==> src/rtl/keccak_word_serializer_if.sv <==
// Handshake bundle between a wide-word producer and keccak_word_serializer.
// The master drives load/flush/out_ready; the slave (the serializer) drives the narrow stream.
interface keccak_word_serializer_if #(
    parameter int IN_W  = 512,
    parameter int OUT_W = 32
);
    localparam int N  = IN_W / OUT_W;
    localparam int CW = $clog2(N) + 1;

    logic [IN_W-1:0]  in_data;
    logic [CW-1:0]    in_len;
    logic             in_valid;
    logic             in_ready;
    logic             flush;
    logic [OUT_W-1:0] out_data;
    logic             out_valid;
    logic             out_ready;
    logic             out_last;
    logic [CW-1:0]    out_idx;
    logic             busy;

    modport master (
        output in_data, in_len, in_valid, flush, out_ready,
        input  in_ready, out_data, out_valid, out_last, out_idx, busy
    );

    modport slave (
        input  in_data, in_len, in_valid, flush, out_ready,
        output in_ready, out_data, out_valid, out_last, out_idx, busy
    );
endinterface

==> src/rtl/keccak_word_serializer.sv <==
// Captures one wide Keccak word and streams it out MS word first as OUT_W-bit beats.
// Optional build macro KECCAK_SER_BYTE_SWAP_EN adds swap_bytes (latched at load) to byte-reverse each word.
module keccak_word_serializer #(
    parameter int IN_W  = 512,
    parameter int OUT_W = 32
) (
    input logic clk,
    input logic reset,
`ifdef KECCAK_SER_BYTE_SWAP_EN
    input logic swap_bytes,
`endif
    keccak_word_serializer_if.slave bus
);
    localparam int N  = IN_W / OUT_W;
    localparam int CW = $clog2(N) + 1;

    typedef enum logic {IDLE, STREAM} state_t;

    state_t           state;
    state_t           state_next;
    logic [IN_W-1:0]  shreg;
    logic [CW-1:0]    len_q;
    logic [CW-1:0]    idx_q;
    logic [CW-1:0]    len_eff;
    logic             last;
    logic             beat;
    logic             load;
    logic             in_ready_c;
    logic [OUT_W-1:0] word_raw;
`ifdef KECCAK_SER_BYTE_SWAP_EN
    logic             swap_q;
    logic [OUT_W-1:0] word_swapped;
`endif

    // A zero or oversized request means "the whole block".
    assign len_eff = (bus.in_len == '0 || bus.in_len > CW'(N)) ? CW'(N) : bus.in_len;

    assign last          = (state == STREAM) && (idx_q == len_q - CW'(1));
    assign beat          = (state == STREAM) && bus.out_ready;
    assign bus.out_valid = (state == STREAM);
    assign bus.busy      = (state == STREAM);
    assign bus.out_last  = last;
    assign bus.out_idx   = idx_q;
    assign bus.in_ready  = in_ready_c;

    always_ff @(posedge clk or posedge reset) begin
        if (reset) begin
            state <= IDLE;
        end else begin
            state <= state_next;
        end
    end

    // A load is accepted when idle, or on the final beat so the next block follows without a bubble.
    always_comb begin
        state_next = state;
        in_ready_c = 1'b0;
        load       = 1'b0;
        case (state)
            IDLE: begin
                in_ready_c = !bus.flush;
                load       = bus.in_valid && in_ready_c;
                if (load) begin
                    state_next = STREAM;
                end
            end
            STREAM: begin
                in_ready_c = !bus.flush && last && bus.out_ready;
                load       = bus.in_valid && in_ready_c;
                if (bus.flush) begin
                    state_next = IDLE;
                end else if (beat && last) begin
                    state_next = load ? STREAM : IDLE;
                end
            end
            default: state_next = IDLE;
        endcase
    end

    always_ff @(posedge clk or posedge reset) begin
        if (reset) begin
            shreg <= '0;
            len_q <= CW'(N);
            idx_q <= '0;
`ifdef KECCAK_SER_BYTE_SWAP_EN
            swap_q <= 1'b0;
`endif
        end else if (state == STREAM && bus.flush) begin
            shreg <= '0;
            idx_q <= '0;
        end else if (load) begin
            shreg <= bus.in_data;
            len_q <= len_eff;
            idx_q <= '0;
`ifdef KECCAK_SER_BYTE_SWAP_EN
            swap_q <= swap_bytes;
`endif
        end else if (beat) begin
            if (last) begin
                shreg <= '0;
                idx_q <= '0;
            end else begin
                shreg <= shreg << OUT_W;
                idx_q <= idx_q + CW'(1);
            end
        end
    end

    // The current word always sits in the top slice of the shift register.
    always_comb begin
        word_raw = shreg[IN_W-1 -: OUT_W];
`ifdef KECCAK_SER_BYTE_SWAP_EN
        word_swapped = '0;
        for (int b = 0; b < OUT_W / 8; b++) begin
            word_swapped[b*8 +: 8] = word_raw[OUT_W-8-b*8 +: 8];
        end
        bus.out_data = swap_q ? word_swapped : word_raw;
`else
        bus.out_data = word_raw;
`endif
    end

endmodule

==> src/flat_wrapper.sv <==
// flat-port wrapper written by rule: the top's interface ports become plain ports
module keccak_word_serializer_flat 
#(
    parameter int IN_W  = 512,
    parameter int OUT_W = 32
)
  (clk, reset, bus_in_data, bus_in_len, bus_in_valid, bus_flush, bus_out_ready, bus_in_ready, bus_out_data, bus_out_valid, bus_out_last, bus_out_idx, bus_busy);
  keccak_word_serializer_if #(.IN_W(IN_W), .OUT_W(OUT_W)) bus_i ();
  input logic clk;
  input logic reset;
  input wire logic [$bits(bus_i.in_data)-1:0] bus_in_data;
  input wire logic [$bits(bus_i.in_len)-1:0] bus_in_len;
  input wire logic [$bits(bus_i.in_valid)-1:0] bus_in_valid;
  input wire logic [$bits(bus_i.flush)-1:0] bus_flush;
  input wire logic [$bits(bus_i.out_ready)-1:0] bus_out_ready;
  output wire logic [$bits(bus_i.in_ready)-1:0] bus_in_ready;
  output wire logic [$bits(bus_i.out_data)-1:0] bus_out_data;
  output wire logic [$bits(bus_i.out_valid)-1:0] bus_out_valid;
  output wire logic [$bits(bus_i.out_last)-1:0] bus_out_last;
  output wire logic [$bits(bus_i.out_idx)-1:0] bus_out_idx;
  output wire logic [$bits(bus_i.busy)-1:0] bus_busy;
  assign bus_i.in_data = bus_in_data;
  assign bus_i.in_len = bus_in_len;
  assign bus_i.in_valid = bus_in_valid;
  assign bus_i.flush = bus_flush;
  assign bus_i.out_ready = bus_out_ready;
  assign bus_in_ready = bus_i.in_ready;
  assign bus_out_data = bus_i.out_data;
  assign bus_out_valid = bus_i.out_valid;
  assign bus_out_last = bus_i.out_last;
  assign bus_out_idx = bus_i.out_idx;
  assign bus_busy = bus_i.busy;
  keccak_word_serializer #(.IN_W(IN_W), .OUT_W(OUT_W)) u_core (.clk(clk), .reset(reset), .bus(bus_i));
endmodule
==> config.mk <==
export PLATFORM = asap7
export DESIGN_NAME = keccak_word_serializer_flat
export DESIGN_NICKNAME = d
export VERILOG_FILES = /design/src/rtl/keccak_word_serializer_if.sv /design/src/rtl/keccak_word_serializer.sv /design/src/flat_wrapper.sv
export SDC_FILE = /design/constraint.sdc
export NUM_CORES = 2
export LEC_CHECK = 0
export CORE_MARGIN = 1
export CORE_UTILIZATION = 35
export CORNER = TC
export DETAILED_ROUTE_END_ITERATION = 7
export DONT_BUFFER_PORTS = 1
export HOLD_SLACK_MARGIN = 8.0
export PLACE_DENSITY_LB_ADDON = 0.25
export SYNTH_ARGS = -nofsm -noshare
export SYNTH_HDL_FRONTEND = slang
export SYNTH_SLANG_ARGS = --single-unit
export TNS_END_PERCENT = 5
==> constraint.sdc <==
# times in ps, capacitances in fF
create_clock -name clk -period 6290 [get_ports clk]
set_input_delay 943.5 -clock clk [delete_from_list [all_inputs] [get_ports clk]]
set_output_delay 943.5 -clock clk [all_outputs]
set_load 1 [all_outputs]
==> asap7_excerpts/config.mk <==
# Some lines of asap7/config.mk
# The design's config.mk overrides what is set with ?=.
export DONT_USE_CELLS          = *x1p*_ASAP7* *xp*_ASAP7*
export DONT_USE_CELLS          += SDF* ICG*
export MIN_ROUTING_LAYER       ?= M2
export MIN_CLK_ROUTING_LAYER   ?= M4
export MAX_ROUTING_LAYER       ?= M7
==> asap7_excerpts/tech.lef <==
# Some lines of asap7/lef/asap7_tech_1x_201209.lef
LAYER M1
  TYPE ROUTING ;
  DIRECTION VERTICAL ;
  PITCH 0.036 ;
  WIDTH 0.018 ;
END M1
LAYER M2
  TYPE ROUTING ;
  DIRECTION HORIZONTAL ;
  WIDTH 0.018 ;
  PITCH 0.045 0.036 ;
END M2
LAYER M3
  TYPE ROUTING ;
  DIRECTION VERTICAL ;
  PITCH 0.036 ;
  WIDTH 0.018 ;
END M3
LAYER M4
  TYPE ROUTING ;
  DIRECTION HORIZONTAL ;
  PITCH 0.048 ;
  WIDTH 0.024 ;
END M4
LAYER M5
  TYPE ROUTING ;
  DIRECTION VERTICAL ;
  PITCH 0.048 ;
  WIDTH 0.024 ;
END M5
LAYER M6
  TYPE ROUTING ;
  DIRECTION HORIZONTAL ;
  PITCH 0.064 ;
  WIDTH 0.032 ;
END M6
LAYER M7
  TYPE ROUTING ;
  DIRECTION VERTICAL ;
  PITCH 0.064 ;
  WIDTH 0.032 ;
  TYPE ROUTING ;
  DIRECTION VERTICAL ;
END M7
# Some lines of asap7/lef/asap7sc7p5t_28_R_1x_220121a.lef
SITE asap7sc7p5t
  CLASS CORE ;
  SIZE 0.054 BY 0.270 ;
END asap7sc7p5t
==> asap7_excerpts/setRC.tcl <==
# Some lines of asap7/setRC.tcl
# Resistance in kohm and capacitance in fF, per um of wire. Final timing uses extracted values instead.
set_layer_rc -layer M2 -resistance 4.62311E-02 -capacitance 1.84542E-01
set_layer_rc -layer M3 -resistance 3.63251E-02 -capacitance 1.53955E-01
set_layer_rc -layer M4 -resistance 2.03083E-02 -capacitance 1.89434E-01
set_layer_rc -layer M5 -resistance 1.93005E-02 -capacitance 1.71593E-01
set_layer_rc -layer M6 -resistance 1.18619E-02 -capacitance 1.76146E-01
set_layer_rc -layer M7 -resistance 1.25311E-02 -capacitance 1.47030E-01
set_wire_rc -signal -resistance 3.23151E-02 -capacitance 1.73323E-01
set_wire_rc -clock -resistance 5.13971E-02 -capacitance 1.44549E-01
==> asap7_excerpts/cells.lib <==
/* Excerpt of the cell library that the flow read, with its values unchanged. It holds, for a
   selection of cell families, the type with the most total area after synthesis. Some cells of the
   worst setup path after layout are included. Delay tables are given for some arcs of that path,
   cut to the rows and columns near its slews and loads. Of an arc's conditions, only those that set
   its delay on the path are kept. All files have the units and conditions of the first. Other
   cells, attributes and tables are omitted. */
/* asap7/lib/NLDM/asap7sc7p5t_AO_RVT_TT_nldm_211120.lib.gz */
library (asap7sc7p5t_AO_RVT_TT_nldm_211120) {
  delay_model : table_lookup;
  capacitive_load_unit (1,ff);
  leakage_power_unit : "1pW";
  time_unit : "1ps";
  voltage_unit : "1V";
  nom_temperature : 25;
  nom_voltage : 0.7;
  operating_conditions (PVT_0P7V_25C) {
    process : 1;
    temperature : 25;
    voltage : 0.7;
  }
  lu_table_template (delay_template_7x7_x1) {
    variable_1 : input_net_transition;
    variable_2 : total_output_net_capacitance;
  }
  cell (AO221x1_ASAP7_75t_R) {
    area : 0.1458;
    leakage_power () {
      value : 116.07;
    }
    pin (Y) {
      direction : output;
      function : "(A1 * A2) + (B1 * B2) + (C)";
      max_capacitance : 46.08;
    }
    pin (A1) {
      direction : input;
      capacitance : 0.47191;
    }
    pin (A2) {
      direction : input;
      capacitance : 0.437606;
    }
    pin (B1) {
      direction : input;
      capacitance : 0.517836;
    }
    pin (B2) {
      direction : input;
      capacitance : 0.484954;
    }
    pin (C) {
      direction : input;
      capacitance : 0.481658;
    }
  }
  cell (AOI211x1_ASAP7_75t_R) {
    area : 0.17496;
    pin (Y) {
      direction : output;
      function : "(!A1 * !B * !C) + (!A2 * !B * !C)";
      max_capacitance : 46.08;
      timing () {
        related_pin : "C";
        timing_sense : negative_unate;
        timing_type : combinational;
        when : "(!A1 * A2 * !B)";
        cell_rise (delay_template_7x7_x1) {
          index_1 ("10, 20, 40");
          index_2 ("0.72, 1.44, 2.88, 5.76");
          values ( \
            "13.4373, 17.7843, 26.2581, 42.9843", \
            "16.3941, 20.7176, 29.0592, 45.8509", \
            "20.5905, 26.1883, 35.379, 52.1181" \
          );
        }
      }
    }
    pin (A1) {
      direction : input;
      capacitance : 0.821352;
    }
    pin (A2) {
      direction : input;
      capacitance : 0.905058;
    }
    pin (B) {
      direction : input;
      capacitance : 0.880672;
    }
    pin (C) {
      direction : input;
      capacitance : 0.96419;
    }
  }
}
/* asap7/lib/NLDM/asap7sc7p5t_INVBUF_RVT_TT_nldm_220122.lib.gz */
library (asap7sc7p5t_INVBUF_RVT_TT_nldm_211120) {
  lu_table_template (delay_template_7x7_x1) {
    variable_1 : input_net_transition;
    variable_2 : total_output_net_capacitance;
  }
  cell (BUFx2_ASAP7_75t_R) {
    area : 0.0729;
    leakage_power () {
      value : 136.426;
    }
    pin (Y) {
      direction : output;
      function : "A";
      max_capacitance : 92.16;
    }
    pin (A) {
      direction : input;
      capacitance : 0.534279;
    }
  }
  cell (INVx1_ASAP7_75t_R) {
    area : 0.04374;
    pin (Y) {
      direction : output;
      function : "!A";
      max_capacitance : 46.08;
      timing () {
        related_pin : "A";
        timing_sense : negative_unate;
        timing_type : combinational;
        cell_fall (delay_template_7x7_x1) {
          index_1 ("5, 10");
          index_2 ("1.44, 2.88");
          values ( \
            "8.39622, 13.0781", \
            "10.1596, 14.8368" \
          );
        }
      }
    }
    pin (A) {
      direction : input;
      capacitance : 0.619928;
    }
  }
}
/* asap7/lib/NLDM/asap7sc7p5t_SEQ_RVT_TT_nldm_220123.lib */
library (asap7sc7p5t_SEQ_RVT_TT_nldm_220123) {
  cell (DFFASRHQNx1_ASAP7_75t_R) {
    area : 0.37908;
    leakage_power () {
      value : 288.555;
    }
    pin (QN) {
      direction : output;
      function : "IQN";
      max_capacitance : 46.08;
    }
    pin (CLK) {
      direction : input;
      capacitance : 0.462899;
    }
    pin (D) {
      direction : input;
      capacitance : 0.561679;
    }
    pin (RESETN) {
      direction : input;
      capacitance : 0.73979;
    }
    pin (SETN) {
      direction : input;
      capacitance : 1.07945;
    }
    ff (IQN,IQNN) {
      clear : "!SETN";
      clocked_on : "CLK";
      next_state : "!D";
      preset : "!RESETN";
    }
  }
}
/* asap7/lib/NLDM/asap7sc7p5t_SIMPLE_RVT_TT_nldm_211120.lib.gz */
library (asap7sc7p5t_SIMPLE_RVT_TT_nldm_211120) {
  lu_table_template (delay_template_7x7_x1) {
    variable_1 : input_net_transition;
    variable_2 : total_output_net_capacitance;
  }
  cell (AND2x2_ASAP7_75t_R) {
    area : 0.08748;
    leakage_power () {
      value : 149.786;
    }
    pin (Y) {
      direction : output;
      function : "(A * B)";
      max_capacitance : 92.16;
      timing () {
        related_pin : "B";
        timing_sense : positive_unate;
        timing_type : combinational;
        cell_rise (delay_template_7x7_x1) {
          index_1 ("80, 160");
          index_2 ("1.44, 2.88");
          values ( \
            "35.9253, 39.6315", \
            "44.7857, 48.6958" \
          );
        }
      }
    }
    pin (A) {
      direction : input;
      capacitance : 0.483326;
    }
    pin (B) {
      direction : input;
      capacitance : 0.526322;
    }
  }
  cell (OR2x2_ASAP7_75t_R) {
    area : 0.08748;
    pin (Y) {
      direction : output;
      function : "(A) + (B)";
      max_capacitance : 92.16;
      timing () {
        related_pin : "B";
        timing_sense : positive_unate;
        timing_type : combinational;
        cell_rise (delay_template_7x7_x1) {
          index_1 ("20, 40");
          index_2 ("23.04, 46.08");
          values ( \
            "66.8108, 112.457", \
            "72.5021, 118.16" \
          );
        }
      }
    }
    pin (A) {
      direction : input;
      capacitance : 0.506717;
    }
    pin (B) {
      direction : input;
      capacitance : 0.520764;
    }
  }
}
# Use of the excerpt's cells after synthesis
[synth_cell_usage]
columns = ["cell", "n", "area_um2"]
rows = [
  ["DFFASRHQNx1", 523, 198.259],
  ["AND2x2", 966, 84.506],
  ["AO221x1", 337, 49.135],
  ["BUFx2", 359, 26.171],
  ["INVx1", 524, 22.920],
  ["AOI211x1", 1, 0.175],
  ["OR2x2", 1, 0.087],
  ["other types (27)", 769, 88.194],
  ["all cells", 3480, 469.447],
]

# Cell delays on the worst setup path of the routed design
# With extracted wires. A load is pins plus wire; the timer also models wire resistance, so a delay can differ from the table's value at that load.
[layout_launch]
path_type = "input -> output"
port_arrival_ps = 943.5
[layout_path_arcs]
columns = ["cell", "pins", "edges", "wire_delay_in_ps", "input_slew_ps", "fanout", "output_load_fF", "cell_delay_ps", "t_out_ps"]
rows = [
  ["INVx1", "A -> Y", "rise -> fall", 0.2, 0.6, 2, 1.97, 8.5, 952.2],
  ["AOI211x1", "C -> Y", "fall -> rise", 0.2, 15.4, 2, 1.73, 21.0, 973.4],
  ["OR2x2", "B -> Y", "rise -> rise", 0.1, 34.0, 34, 24.14, 66.1, 1039.6],
  ["AND2x2", "B -> Y", "rise -> rise", 0.5, 121.4, 1, 1.22, 39.9, 1080.0],
]
[layout_capture]
t_arrival_ps = 1080.1
required_ps = 5346.5
path_slack_ps = 4266.4

==> metrics.yaml <==
status:
  failed_checks: "slew limit"
  status: "complete, but fails checks"
power_and_ir_drop:
  power.leakage_nw: 362
  clockPowerShare_pct: 37.7
  p_int_mw: 0.144
  irDropWorstVdd_mv: 0.199
  p_per_area_nw_per_um2: 434
  power_frac_comb_pct: 22.8
  pwr-share-seq_pct: 39.5
  p_sw_mw: 0.0687
  swShare_pct: 32.3
final_layout:
  fill_cells: 6613
  drive_gt1_share_pct: 33.3
  finalNonFillerCells: 4028
  final_cell_mix: "AND2x2, INVx1, DFFASRHQNx1, TIEHIx1, AND4x1"
  finalNetCount: 4190
  stdcell_area_um2: 490
  layout_commonest_cell: "AND2x2"
  utilization_pct: 36.8
  area_delta_synth_final_pct: 4.35
  diodes: 0
clock_network:
  clk_latency_ps: 96
  cts_setup_buffers: 0
  cts.sinks: 523
  cts_root_buf: "BUFx8"
  cts_tree: "built"
  cts_resized: 0
  holdBufCountCts: 0
  clock_path_buffers: 3
  clk_pin_slew_ps: 18
  numCtsBuffers: 34
  h-tree-depth: 2
placed_design:
  place_hpwl_um: 9110
  place_inst: 3965
  dpl_cell_area_um2: 474
  numPortBuffers: 0
  place_congestion: 0.582
run:
  max-cap-violations: 0
floorplanning:
  coreArea_um2: 1330
  rows: 135
  die_area_um2: 1490
  pin_count: 563
  fp.dieW_um: 38.6
  start_util_pct: 35.2
  die_h_um: 38.6
critical_path:
  crit_type: "input port to primary output"
  cp.arrival_ps: 1080
  r2r-start: "u_core.len_q[1]"
  r2r_setup_slack_ps: 5474
  required_ps: 5347
  start_kind: "input port"
  timing.rr.end: "u_core.shreg[361]"
  reg2reg_depth: 9
  crit_fanout: 34
  endpoint_kind: "primary output"
routing:
  totalWireLength_um: 13600
  wl_per_cell_um: 3.39
  drc: 0
  final_antenna_net_count: 0
  drt_pre_antenna_iters: 5
  initialDrtViolationCount: 1373
  via_count: 33900
  via_per_inst: 8.41
logic_synthesis:
  ys.flop_type: "DFFASRHQNx1"
  ys_seq_elements: 523
  netlist_area_um2: 469
  ys_async_sr_fraction_pct: 100
  synth_top_area_cell: "DFFASRHQNx1"
  ys_seq_area_share_pct: 42.2
  yosysTopAreaCellShare_pct: 42.2
  synth_cell_type_count: 34
  yosys-top-cells-area: "DFFASRHQNx1, AND2x2, AND4x1"
  ys.warnings.count: 1
  synth.avg_cell_area_um2: 0.135
  syn_inst: 3480
timing:
  max_freq_mhz: 494
  tightest_slew_ps: 360
  hold_violations: 0
  setup_violations: 0
  skew_ps: 9.27
  post-route-period-util_pct: 32.2
  slew_violations: 81
  rsz0062_at_grt: "false"
  slew_headroom_pct: -12.4
  min_period_ps: 2024
  fin_setup_tns_ps: 0
  timing.hold.ws_ps: 67.1
worst_hold_path:
  holdCritStartpoint: "u_core.shreg[22]"
  hp-class: "register to register"
  whs_endpoint: "u_core.shreg[22]"
  min_path_cells: 2
global_route:
  grt_max_degree: 175
  track_usage_pct: 10.6
  grt_pass1_vias: 30300
  grt_pass1_wl_um: 19500
  overflow: 0
## power groups by stage
| stage | Combinational, mW | Clock, mW | Sequential (mW) |
|---|---|---|---|
| after detailed placement | 0.0479 | 0 | 0.0855 |
| after global placement | 0.0477 | 0 | 0.0854 |
| after floorplan | 0.0446 | 0 | 0.0857 |
| after CTS | 0.0480 | 0.0811 | 0.0840 |
| after global routing | 0.0514 | 0.0841 | 0.0843 |
| final | 0.0485 | 0.0802 | 0.0839 |
## flip-flops by register name (all words and copies together), names as in the netlist
signal and cells:
u_core.bus.busy 1, u_core.len_q 5, u_core.shreg 512, u_core.bus.out_idx 5
## critical path, cell delays in order
cell      delay [ps]
INVx1              8
AOI211x1          21
OR2x2             66
AND2x2            40
## synthesized netlist by cell type, types with 2 or more instances
master       instances
AND2x2             966
INVx1              524
DFFASRHQNx1        523
AND4x1             483
BUFx2              359
AO221x1            337
AO221x2            143
BUFx3               33
AO32x1              32
BUFx6f              18
AND3x1               8
BUFx4f               6
OR3x1                6
AOI21x1              5
NAND2x1              5
AO21x1               4
XNOR2x2              4
OAI21x1              3
AO21x2               2
INVx2                2
OR4x1                2
XNOR2x1              2
XOR2x2               2
## area by class of cell
cell class / count / area, µm² / share of cell area [%]
clock buffer: 51 / 12.7 / 2.59
clock inverter: 7 / 0.744 / 0.152
inverter: 526 / 23.1 / 4.71
multi-input combinational: 2013 / 216 / 44.0
sequential: 523 / 198 / 40.5
tap: 338 / 9.86 / 2.01
tie: 523 / 22.9 / 4.67
timing repair buffer: 47 / 6.85 / 1.40
## stage by stage
stage                     setup WS (ps)  power (mW)
after floorplan                    3365       0.130
after global placement             4263       0.133
after detailed placement           4264       0.133
after CTS                          4265       0.213
after global routing               4262       0.220
final                              4266       0.213
## cells by family (layout without fill, tap and decap cells)
| kind of cell | count (synthesis) | in the layout | share of synthesized area (%) |
|---|---|---|---|
| AOI/OAI and AO/OA | 529 | 529 | 16.6 |
| other | 1 | 523 | 0.00932 |
| xor gates and xnor gates | 8 | 8 | 0.280 |
| and+or+nand+nor | 1476 | 1476 | 29.1 |
| DFF | 523 | 523 | 42.2 |
| buffers and inverters | 943 | 631 | 11.8 |
## layer usage
metal	vias up	wire length, µm	part of all wire [%]	global-route usage [%]
M5	20	1030	7.5	4.73
M4	453	1630	12	4.39
M2	19300	4910	36	23.9
M6	4	6	0.044	0
M1	11900	-	-	-
M7	-	10	0.073	0
M3	2210	6070	44	19.5
## worst max-delay path by stage
stage          slack [ps]         endpoint     startpoint  depth (start not counted)
6_report             4266     bus_in_ready  bus_out_ready                          4
4_1_cts              4265     bus_in_ready  bus_out_ready                          4
5_1_grt              4262     bus_in_ready  bus_out_ready                          4
3_5_place_dp         4264     bus_in_ready  bus_out_ready                          4
2_1_floorplan        3365  u_core.len_q[4]          reset                          1
3_3_place_gp         4263     bus_in_ready  bus_out_ready                          4
No activity file was read; power rests on OpenSTA's default activity.
